File: config.mk
export PLATFORM = asap7
export DESIGN_NAME = rmii_rx_deframer_flat
export DESIGN_NICKNAME = d
export VERILOG_FILES = /design/src/rtl/rmii_rx_deframer_if.sv /design/src/rtl/rmii_rx_deframer.sv /design/src/flat_wrapper.sv
export SDC_FILE = /design/constraint.sdc
export NUM_CORES = 1
export LEC_CHECK = 0
export BUFFER_PORTS_ARGS = -buffer_cell BUFx2_ASAP7_75t_R
export CORE_MARGIN = 1.2
export CORE_UTILIZATION = 60
export CORNER = BC
export DETAILED_ROUTE_END_ITERATION = 8
export PLACE_DENSITY = 0.81
export SKIP_LAST_GASP = 1
export SYNTH_ARGS = -nofsm -noshare
export SYNTH_HDL_FRONTEND = slang
export SYNTH_SLANG_ARGS = --single-unit
export TNS_END_PERCENT = 30
File: constraint.sdc
# times in ps, capacitances in fF
create_clock -name In_CLK_50 -period 230 [get_ports In_CLK_50]
set_input_delay 11.5 -clock In_CLK_50 [delete_from_list [all_inputs] [get_ports In_CLK_50]]
set_output_delay 11.5 -clock In_CLK_50 [all_outputs]
set_load 0.5 [all_outputs]
File: src/rtl/rmii_rx_deframer_if.sv
// Receive byte stream and per-frame status from the RMII deframer to its consumer.
interface rmii_rx_deframer_if;
    logic [7:0]  Out_RX_Data;
    logic        Out_RX_Valid;
    logic        Out_RX_SOF;
    logic        Out_RX_EOF;
    logic        Out_RX_CRC_OK;
    logic        Out_RX_Err;
    logic [10:0] Out_RX_Length;

    modport master (
        output Out_RX_Data, Out_RX_Valid, Out_RX_SOF, Out_RX_EOF,
        output Out_RX_CRC_OK, Out_RX_Err, Out_RX_Length
    );

    modport slave (
        input Out_RX_Data, Out_RX_Valid, Out_RX_SOF, Out_RX_EOF,
        input Out_RX_CRC_OK, Out_RX_Err, Out_RX_Length
    );
endinterface

File: src/rtl/rmii_rx_deframer.sv
// RMII receive deframer: strips preamble/SFD, assembles dibits into bytes,
// checks the Ethernet FCS and reports CRC/length/alignment status per frame.
module rmii_rx_deframer #(
    parameter int MAX_FRAME_BYTES = 1518,
    parameter int MIN_FRAME_BYTES = 64
) (
    input  logic               In_CLK_50,
    input  logic               In_Reset_N,
    input  logic               In_PHY_RX0,
    input  logic               In_PHY_RX1,
    input  logic               In_PHY_CRS,
    rmii_rx_deframer_if.master rx
);

    localparam logic [31:0] CRC_POLY    = 32'hEDB8_8320;
    localparam logic [31:0] CRC_INIT    = 32'hFFFF_FFFF;
    localparam logic [31:0] CRC_RESIDUE = 32'hDEBB_20E3;
    localparam logic [10:0] MAX_LEN     = 11'(MAX_FRAME_BYTES);
    localparam logic [10:0] MIN_LEN     = 11'(MIN_FRAME_BYTES);
    localparam logic [10:0] LONG_LEN    = 11'(MAX_FRAME_BYTES + 1);

    typedef enum logic [2:0] {
        ST_IDLE     = 3'd0,
        ST_PREAMBLE = 3'd1,
        ST_DATA     = 3'd2,
        ST_DROP     = 3'd3,
        ST_END      = 3'd4
    } state_t;

    function automatic logic [31:0] crc32_bit(input logic [31:0] crc, input logic b);
        logic [31:0] shifted;
        shifted = {1'b0, crc[31:1]};
        if (crc[0] ^ b) begin
            return shifted ^ CRC_POLY;
        end else begin
            return shifted;
        end
    endfunction

    // Bit 0 of the dibit is first on the wire.
    function automatic logic [31:0] crc32_dibit(input logic [31:0] crc, input logic [1:0] dibit);
        return crc32_bit(crc32_bit(crc, dibit[0]), dibit[1]);
    endfunction

    logic [1:0]  s0_dibit_r, s1_dibit_r;
    logic        s0_crs_r, s1_crs_r;
    state_t      state_r, state_s;
    logic [31:0] crc_r, crc_s;
    logic [5:0]  shift_r, shift_s;
    logic [1:0]  dcnt_r, dcnt_s;
    logic [10:0] bcnt_r, bcnt_s;
    logic        long_r, long_s;
    logic        loud_r, loud_s;
    logic        sof_arm_r, sof_arm_s;
    logic [7:0]  data_r, data_s;
    logic        valid_r, valid_s;
    logic        sof_r, sof_s;
    logic        eof_r, eof_s;
    logic        crc_ok_r, crc_ok_s;
    logic        err_r, err_s;
    logic [10:0] len_r, len_s;
    logic        accepted_s;
    logic        crc_match_s;

    // Two-stage pin pipeline; S0 carrier lets a late CRS_DV toggle keep S1 accepted.
    always_ff @(posedge In_CLK_50 or negedge In_Reset_N) begin
        if (!In_Reset_N) begin
            s0_dibit_r <= 2'b00;
            s0_crs_r   <= 1'b0;
            s1_dibit_r <= 2'b00;
            s1_crs_r   <= 1'b0;
        end else begin
            s0_dibit_r <= {In_PHY_RX1, In_PHY_RX0};
            s0_crs_r   <= In_PHY_CRS;
            s1_dibit_r <= s0_dibit_r;
            s1_crs_r   <= s0_crs_r;
        end
    end

    // Next-state and datapath decode for the deframing FSM.
    always_comb begin
        accepted_s  = s1_crs_r | s0_crs_r;
        crc_match_s = (crc_r == CRC_RESIDUE);
        state_s     = state_r;
        crc_s       = crc_r;
        shift_s     = shift_r;
        dcnt_s      = dcnt_r;
        bcnt_s      = bcnt_r;
        long_s      = long_r;
        loud_s      = loud_r;
        sof_arm_s   = sof_arm_r;
        data_s      = data_r;
        valid_s     = 1'b0;
        sof_s       = 1'b0;
        eof_s       = 1'b0;
        crc_ok_s    = crc_ok_r;
        err_s       = err_r;
        len_s       = len_r;
        case (state_r)
            ST_IDLE: begin
                if (accepted_s) begin
                    case (s1_dibit_r)
                        2'b01:   state_s = ST_PREAMBLE;
                        2'b00:   state_s = ST_IDLE;
                        default: begin
                            state_s = ST_DROP;
                            loud_s  = 1'b0;
                        end
                    endcase
                end else begin
                    state_s = ST_IDLE;
                end
            end
            ST_PREAMBLE: begin
                if (!accepted_s) begin
                    state_s = ST_IDLE;
                end else begin
                    case (s1_dibit_r)
                        2'b11: begin
                            state_s   = ST_DATA;
                            dcnt_s    = 2'd0;
                            bcnt_s    = 11'd0;
                            crc_s     = CRC_INIT;
                            sof_arm_s = 1'b1;
                            long_s    = 1'b0;
                        end
                        2'b10: begin
                            state_s = ST_DROP;
                            loud_s  = 1'b0;
                        end
                        default: state_s = ST_PREAMBLE;
                    endcase
                end
            end
            ST_DATA: begin
                if (!accepted_s) begin
                    state_s = ST_END;
                end else begin
                    crc_s   = crc32_dibit(crc_r, s1_dibit_r);
                    shift_s = {s1_dibit_r, shift_r[5:2]};
                    dcnt_s  = dcnt_r + 2'd1;
                    if (dcnt_r == 2'd3) begin
                        if (bcnt_r == MAX_LEN) begin
                            bcnt_s  = LONG_LEN;
                            long_s  = 1'b1;
                            loud_s  = 1'b1;
                            state_s = ST_DROP;
                        end else begin
                            data_s    = {s1_dibit_r, shift_r};
                            valid_s   = 1'b1;
                            sof_s     = sof_arm_r;
                            sof_arm_s = 1'b0;
                            bcnt_s    = bcnt_r + 11'd1;
                        end
                    end else begin
                        bcnt_s = bcnt_r;
                    end
                end
            end
            ST_DROP: begin
                if (!accepted_s) begin
                    state_s = loud_r ? ST_END : ST_IDLE;
                end else begin
                    state_s = ST_DROP;
                end
            end
            ST_END: begin
                eof_s    = 1'b1;
                crc_ok_s = crc_match_s;
                len_s    = bcnt_r;
                err_s    = !crc_match_s | (bcnt_r < MIN_LEN) | long_r | (dcnt_r != 2'd0);
                state_s  = ST_IDLE;
            end
            default: state_s = ST_IDLE;
        endcase
    end

    // FSM state, datapath and registered outputs.
    always_ff @(posedge In_CLK_50 or negedge In_Reset_N) begin
        if (!In_Reset_N) begin
            state_r   <= ST_IDLE;
            crc_r     <= 32'h0000_0000;
            shift_r   <= 6'd0;
            dcnt_r    <= 2'd0;
            bcnt_r    <= 11'd0;
            long_r    <= 1'b0;
            loud_r    <= 1'b0;
            sof_arm_r <= 1'b0;
            data_r    <= 8'h00;
            valid_r   <= 1'b0;
            sof_r     <= 1'b0;
            eof_r     <= 1'b0;
            crc_ok_r  <= 1'b0;
            err_r     <= 1'b0;
            len_r     <= 11'd0;
        end else begin
            state_r   <= state_s;
            crc_r     <= crc_s;
            shift_r   <= shift_s;
            dcnt_r    <= dcnt_s;
            bcnt_r    <= bcnt_s;
            long_r    <= long_s;
            loud_r    <= loud_s;
            sof_arm_r <= sof_arm_s;
            data_r    <= data_s;
            valid_r   <= valid_s;
            sof_r     <= sof_s;
            eof_r     <= eof_s;
            crc_ok_r  <= crc_ok_s;
            err_r     <= err_s;
            len_r     <= len_s;
        end
    end

    assign rx.Out_RX_Data   = data_r;
    assign rx.Out_RX_Valid  = valid_r;
    assign rx.Out_RX_SOF    = sof_r;
    assign rx.Out_RX_EOF    = eof_r;
    assign rx.Out_RX_CRC_OK = crc_ok_r;
    assign rx.Out_RX_Err    = err_r;
    assign rx.Out_RX_Length = len_r;

endmodule

File: src/flat_wrapper.sv
// flat-port wrapper written by rule: the top's interface ports become plain ports
module rmii_rx_deframer_flat 
#(
    parameter int MAX_FRAME_BYTES = 1518,
    parameter int MIN_FRAME_BYTES = 64
)
  (In_CLK_50, In_Reset_N, In_PHY_RX0, In_PHY_RX1, In_PHY_CRS, rx_Out_RX_Data, rx_Out_RX_Valid, rx_Out_RX_SOF, rx_Out_RX_EOF, rx_Out_RX_CRC_OK, rx_Out_RX_Err, rx_Out_RX_Length);
  rmii_rx_deframer_if rx_i ();
  input  logic In_CLK_50;
  input  logic In_Reset_N;
  input  logic In_PHY_RX0;
  input  logic In_PHY_RX1;
  input  logic In_PHY_CRS;
  output wire logic [$bits(rx_i.Out_RX_Data)-1:0] rx_Out_RX_Data;
  output wire logic [$bits(rx_i.Out_RX_Valid)-1:0] rx_Out_RX_Valid;
  output wire logic [$bits(rx_i.Out_RX_SOF)-1:0] rx_Out_RX_SOF;
  output wire logic [$bits(rx_i.Out_RX_EOF)-1:0] rx_Out_RX_EOF;
  output wire logic [$bits(rx_i.Out_RX_CRC_OK)-1:0] rx_Out_RX_CRC_OK;
  output wire logic [$bits(rx_i.Out_RX_Err)-1:0] rx_Out_RX_Err;
  output wire logic [$bits(rx_i.Out_RX_Length)-1:0] rx_Out_RX_Length;
  assign rx_Out_RX_Data = rx_i.Out_RX_Data;
  assign rx_Out_RX_Valid = rx_i.Out_RX_Valid;
  assign rx_Out_RX_SOF = rx_i.Out_RX_SOF;
  assign rx_Out_RX_EOF = rx_i.Out_RX_EOF;
  assign rx_Out_RX_CRC_OK = rx_i.Out_RX_CRC_OK;
  assign rx_Out_RX_Err = rx_i.Out_RX_Err;
  assign rx_Out_RX_Length = rx_i.Out_RX_Length;
  rmii_rx_deframer #(.MAX_FRAME_BYTES(MAX_FRAME_BYTES), .MIN_FRAME_BYTES(MIN_FRAME_BYTES)) u_core (.In_CLK_50(In_CLK_50), .In_Reset_N(In_Reset_N), .In_PHY_RX0(In_PHY_RX0), .In_PHY_RX1(In_PHY_RX1), .In_PHY_CRS(In_PHY_CRS), .rx(rx_i));
endmodule
==> results of run 1 <==
-- final cells by class --
class / instances / area, um^2 / area share (%)
timing repair buffer: 62 / 4.93 / 7.04
multi-input combinational: 199 / 22.9 / 32.7
inverter: 45 / 2.01 / 2.87
clock inverter: 3 / 0.219 / 0.312
clock buffer: 13 / 1.05 / 1.50
sequential: 87 / 33.0 / 47.1
tie: 87 / 3.81 / 5.44
tap: 72 / 2.10 / 3.00
-- routing by layer --
layer	track usage (%)	vias up
M7	0	-
M6	0	0
M5	2.35	0
M4	1.68	30
M3	17.3	196
M2	18.2	2161
M1	-	1387
-- state kept, by name, indices dropped and copies added (netlist names), 2 cells and up --
register,flops
u_core.rx.Out_RX_Data,8
u_core.state_r,3
u_core.bcnt_r,11
u_core.crc_r,32
u_core.rx.Out_RX_Length,11
u_core.shift_r,6
u_core.dcnt_r,2
u_core.s1_dibit_r,2
u_core.s0_dibit_r,2
-- synthesized netlist by cell type --
library cell,n
OR5x1,7
BUFx2,12
INVx2,1
AOI211x1,1
OR3x1,9
TIEHIx1,1
BUFx6f,2
AND3x2,2
OA21x2,13
OR4x1,7
OAI22x1,1
OR2x2,3
INVx1,43
XNOR2x2,23
BUFx3,6
NAND2x1,18
OA22x2,1
AND4x1,8
BUFx12f,1
DFFASRHQNx1,87
INVx3,1
AOI22x1,33
OA211x2,6
AO21x1,6
OAI21x1,11
AND3x1,5
AOI21x1,15
NAND3x1,1
AND2x2,20
AND5x1,2
NOR2x1,7
-- logic make-up (layout without fill, tap and decap cells) --
group                     after synthesis  count (layout)  synth area share [%]
and+or+nand+nor                        89              89                  14.0
other                                   1              87                0.0730
DFF                                    87              87                  55.0
xor gates and xnor gates               23              23                  6.16
buffers and inverters                  66             123                  6.62
AOI/OAI and AO/OA                      87              87                  18.1
-- power by group --
group / switching, W / internal, W / total, W
Combinational: 0.000485 / 0.000582 / 0.00107
Clock: 0.000186 / 0.0000955 / 0.000281
Sequential: 0.000209 / 0.000854 / 0.00106
Total: 0.000880 / 0.00153 / 0.00241
-- final timing paths --
check,startpoint,endpoint,slack (ps),cells after the start
worst max-delay path,u_core.s1_dibit_r[1]$_DFF_PN0_,u_core.crc_r[8]$_DFFE_PN0P_,7,4
worst min-delay path,In_Reset_N,u_core.rx.Out_RX_EOF$_DFF_PN0_,-7,4
worst max register to register,u_core.s1_dibit_r[1]$_DFF_PN0_,u_core.crc_r[8]$_DFFE_PN0P_,7,4
worst min register to register,u_core.s0_dibit_r[0]$_DFF_PN0_,u_core.s1_dibit_r[0]$_DFF_PN0_,31,1
max in group asynchronous,In_Reset_N,u_core.s0_crs_r$_DFF_PN0_,178,4
min in group In_CLK_50,In_PHY_RX1,u_core.s0_dibit_r[1]$_DFF_PN0_,6,5
-- through the flow --
stage	power, W	cell area, um^2
4_1_cts	0.00242	70.0
2_1_floorplan	0.00197	63.7
6_report	0.00241	70.0
5_1_grt	0.00250	70.0
3_5_place_dp	0.00214	67.7
3_3_place_gp	0.00212	67.7
-- cells in the final DEF, fill, tap and decap left out, types with 4 or more instances in the layout --
cell type / count
AND2x2: 20
AND3x1: 5
AND4x1: 8
AO21x1: 6
AOI21x1: 15
AOI22x1: 33
BUFx2: 54
BUFx3: 18
DFFASRHQNx1: 87
INVx1: 43
INVx3: 4
NAND2x1: 18
NOR2x1: 7
OA211x2: 6
OA21x2: 13
OAI21x1: 11
OR3x1: 9
OR4x1: 7
OR5x1: 7
TIEHIx1: 87
XNOR2x2: 23
-- tightest hold or removal path, stage by stage --
cell	delay, ps
BUFx2	10
BUFx2	11
BUFx2	12
BUFx6f	25
-- what timing repair did --
item | in CTS | in global routing
hold buffers | 14 | 0
hold endpoints to repair | 90 | 0
endpoints found under the setup margin | 0 | 0
==> results.md, run 1 <==
- Top layer in use: M5
- Avg Vias per Cell: 6.64
- WL final: roughly 960 um
- Avg Cell Area, Syn: between 0.15 and 0.2 um^2
- Arr. time, crit path: between 200 and 300 ps
- Dominant cell type by area after synthesis: DFFASRHQNx1
- Clock buffer depth: 2
- CTS Buf Count: 9
- Drt pass-1 iters: 4
- Final-stage net count: 496
- Chip Width: 12.4 um
- Synth area leaders: DFFASRHQNx1 55%, AOI22x1 8.0%, XNOR2x2 6.2%
- Largest net degree at the start of global routing: a little under 90
- Top cell type's share of synthesized area: between 50% and 60%
- First-pass GRT wire length: 1.63 mm
- Antenna diodes: 0
- Fin crit share: 96.8%
- Ys Warns: 1
- Vias in the first global route: 3,414
- CTS tree: built
- Worst-Skew Late Latency: 48 ps
- M3 WL post-DR: 517 um
- RSZ-0062 raised after global routing: no
- H-tree levels: 3
- Fraction of layout cells with a size suffix above 1: 29.8%
- Cell Area, Synth: 59.9 um^2
- Worst EP required: 263 ps
- Post-DP HPWL: just under 700 um
- Resized cells post-CTS: 0
- Final WS setup: between 7 and 8 ps
- Reg clk slew, reported paths: 31 ps
- CP top delay family: simple AND/OR/NAND/NOR gates
- Core Area: 96.6 um^2
- Fill cells: 478
- Register area share after synthesis: 55.0%
- GRT Residual Overflow: 0
- Buf+Inv Stages, Crit Path: 1
- Die Ht: 12.4 um
- Final Hold Fails: 3
- Synth unique cells: 31
- Final non-filler cell total: 568
- # IOs: 29
- Clock sinks: 87
- Die area: ~150 um^2
- Worst slew margin: 49.7%
- Clock skew: 5.12 ps
- Slowest CP cell: DFFASRHQNx1
- Critical Path Start Type: flip-flop
- Critical path type: reg2reg
- CP Cell Sequence: OR5x1 -> AND2x2 -> BUFx6f -> AOI22x1
- WL per Instance: 1.69 um
- Leakage Power: 32.7 nW
- Via count: 3,774
- PortBufs: 28
- FMAX: 4.49 GHz
- Worst path max stage delay: between 60 and 70 ps
- Routed wl M4: between 70 and 80 um
- TNS Setup: 0 ps
- CP Capture Type: flip-flop
- DRT M2 WL: 346 um
- Initial Utilization: 62.0%
- Num rows: 36
- Worst slew pin tran: 161 ps
- Total track usage: 8.07%
- Max IR drop VDD: roughly 10 mV
- Post-CTS setup buffer count: 0
- Dpl ws: ~24 ps
- Worst Path Max Fanout: 27
- Synthesized instance count: around 350
- P&R area growth vs syn: 16.9%
- DRC viols: 0
- Pwr Density: 34,400 nW/um^2
- Failing checks: hold timing
- Endpoints failing setup: 0
- DRT iter0 DRCs: 95
- Yosys reg bits: 87
- Max-cap viol count: 0
- Root Driver: BUFx2
- Inst Count DP: 538
- Gpl congestion: 0.544
- WHS: -6.92 ps
- Final ANT Viol Nets: 0
- Outcome: finished, violations left
- Worst hold path type: in2async
- Crit path time final: 223 ps
- Fin util: 72.5%
- Max-slew violations: 0
Note: power is estimated with default switching activity, not from simulation.
==> inputs of run 2 (changes only) <==
- CORE_MARGIN: 1.2 -> 2.5
- TNS_END_PERCENT: 30 -> unset
==> results.md, run 2 (synthesized netlist as in run 1, its figures left out) <==
- Clock skew: 4.98 ps
- CTS Buf Count: 9
- Crit path time final: between 200 and 250 ps
- DRT iter0 DRCs: between 70 and 80
- Reg2Reg Capture Point: u_core.crc_r[27]$_DFFE_PN0P_
- Worst Path Max Fanout: 32
- Total track usage: under 10%
- GRT Residual Overflow: 0
- Worst slew margin: 74.9%
- Core Area: 96.6 um^2
- Die Ht: approximately 15 um
- Outcome: finished clean
- Max IR drop VDD: 11.6 mV
- CP Launch Point: u_core.s0_crs_r$_DFF_PN0_
- Final Hold Fails: 0
- Dpl cell area: 68.0 um^2
- FMAX: 4.58 GHz
- Pwr Density: 34,300 nW/um^2
- Design Area, Final: 70.4 um^2
- Post-DP HPWL: 710 um
- Vias in the first global route: 3,476
- RSZ-0062 raised after global routing: no
- Critical path type: reg2reg
- # IOs: 29
- Worst EP required: 263 ps
- Num rows: 36
- WL per Instance: 1.73 um
- CTS tree: built
- Final-stage net count: 500
- Total power: between 0.002 and 0.0025 W
- Final non-filler cell total: between 500 and 600
- Worst hold path type: in2reg
- Chip Width: 15.0 um
- Gpl congestion: 0.542
- Die area: between 200 and 250 um^2
- Via count: approximately 3,700
- Antenna diodes: 0
- Initial Utilization: 62.0%
- PortBufs: 28
- Final WS setup: approximately 12 ps
- Fill cells: 467
- Max-slew violations: 0
- Largest net degree at the start of global routing: 41
- Combinational power share: 44.4%
- Flop2flop setup slack: 12 ps
- GR peak layer: M2
- DRC viols: 0
- Internal Power: 0.00154 W
- Worst slew pin tran: 80.5 ps
- Inst Count DP: 540
- Clock buffer depth: 2
- M2 GRT Util: 12.3%
- Clock power frac: 11.8%
- Worst-Skew Late Latency: just under 50 ps
- NetSw: 0.000878 W
- Leakage Power: 33.0 nW
- Switching Share: between 30% and 40%
- M4 track demand over resource: 1.37%
- CP Capture Type: flip-flop
- First-pass GRT wire length: ~1.7 mm
- Post-CTS setup buffer count: 0
- TNS Setup: 0 ps
- Fin crit share: 95.0%
- Commonest cells after routing, fill and taps aside: 87 x DFFASRHQNx1, 87 x TIEHIx1, 55 x BUFx2, 43 x INVx1, 33 x AOI22x1
- Arr. time, crit path: 252 ps
- CP endpoint: u_core.crc_r[27]$_DFFE_PN0P_
- Reg clk slew, reported paths: approximately 29 ps
- R2r startpoint: u_core.s0_crs_r$_DFF_PN0_
- R2R depth: 5
- Dpl ws: 22.9 ps
- H-tree levels: 3
- Number of flip-flops in the largest register: 32
- Avg Vias per Cell: around 6.5
- Flop pwr share: between 40% and 50%
- Clock sinks: 87
- Largest Register: u_core.crc_r
- Fraction of layout cells with a size suffix above 1: between 30% and 40%
- P&R area growth vs syn: 17.5%
- Critical Path Start Type: flip-flop
- Root Driver: BUFx2
- Grt M3 use: a little under an eighth
- WL final: 985 um
- Drt pass-1 iters: 4
- Max-cap viol count: 0
- Endpoints failing setup: 0
- Final ANT Viol Nets: 0
## run 2: cell count changes in the layout (fill, tap and decap cells not counted), sizes merged
| cell | previous run | this run |
|---|---|---|
| BUF | 75 | 78 |
## run 2: layer usage
layer | wire, um | vias to the layer above | share of wire [%]
M7 | 0 | - | 0
M6 | 0 | 0 | 0
M5 | 20 | 0 | 2.0
M4 | 71 | 28 | 7.2
M3 | 519 | 184 | 53
M2 | 373 | 2114 | 38
M1 | - | 1394 | -
## run 2: per-stage QoR
step | hold WS, ps | utilization [%]
after floorplan | -5.40 | -
after global placement | 12.6 | 70.4
after detailed placement | 12.7 | 70.4
after CTS | 4.15 | 72.9
after global routing | 4.52 | 72.9
final | 6.55 | 72.9
## run 2: power by group through the flow
stage               Sequential (W)  Combinational (W)  Clock, W
global route               0.00107            0.00113  0.000303
finish                     0.00106            0.00107  0.000285
CTS                        0.00106            0.00108  0.000286
detailed placement         0.00108            0.00107         0
floorplan                  0.00106           0.000909         0
global placement           0.00107            0.00106         0
## run 2: what timing repair did
item                       CTS  global route
resized for setup            0             0
hold endpoints to repair    28             0
hold buffers                16             0
setup endpoints to repair    0             0
## run 2: critical path, stage by stage (launching register included)
cell	delay (ps)
DFFASRHQNx1	51
AND2x2	22
OR5x1	34
AND2x2	32
BUFx6f	34
AOI22x1	19
## run 2: area by class of cell
class	instances	area, um^2	area share [%]
multi-input combinational	199	22.9	32.6
timing repair buffer	66	5.31	7.54
tie	87	3.81	5.41
clock buffer	12	1.04	1.47
clock inverter	3	0.219	0.311
sequential	87	33.0	46.9
inverter	45	2.01	2.86
tap	72	2.10	2.98
## run 2: how the worst min path moves through the flow
| stage | start | to | slack, ps | cells past startpoint |
|---|---|---|---|---|
| 2_1_floorplan | In_Reset_N | u_core.bcnt_r[0]$_DFFE_PN0P_ | -5 | 0 |
| 3_3_place_gp | In_PHY_RX1 | u_core.s0_dibit_r[1]$_DFF_PN0_ | 13 | 1 |
| 3_5_place_dp | In_PHY_RX0 | u_core.s0_dibit_r[0]$_DFF_PN0_ | 13 | 1 |
| 4_1_cts | In_PHY_RX1 | u_core.s0_dibit_r[1]$_DFF_PN0_ | 4 | 5 |
| 5_1_grt | In_PHY_RX0 | u_core.s0_dibit_r[0]$_DFF_PN0_ | 5 | 5 |
| 6_report | In_PHY_RX0 | u_core.s0_dibit_r[0]$_DFF_PN0_ | 7 | 5 |
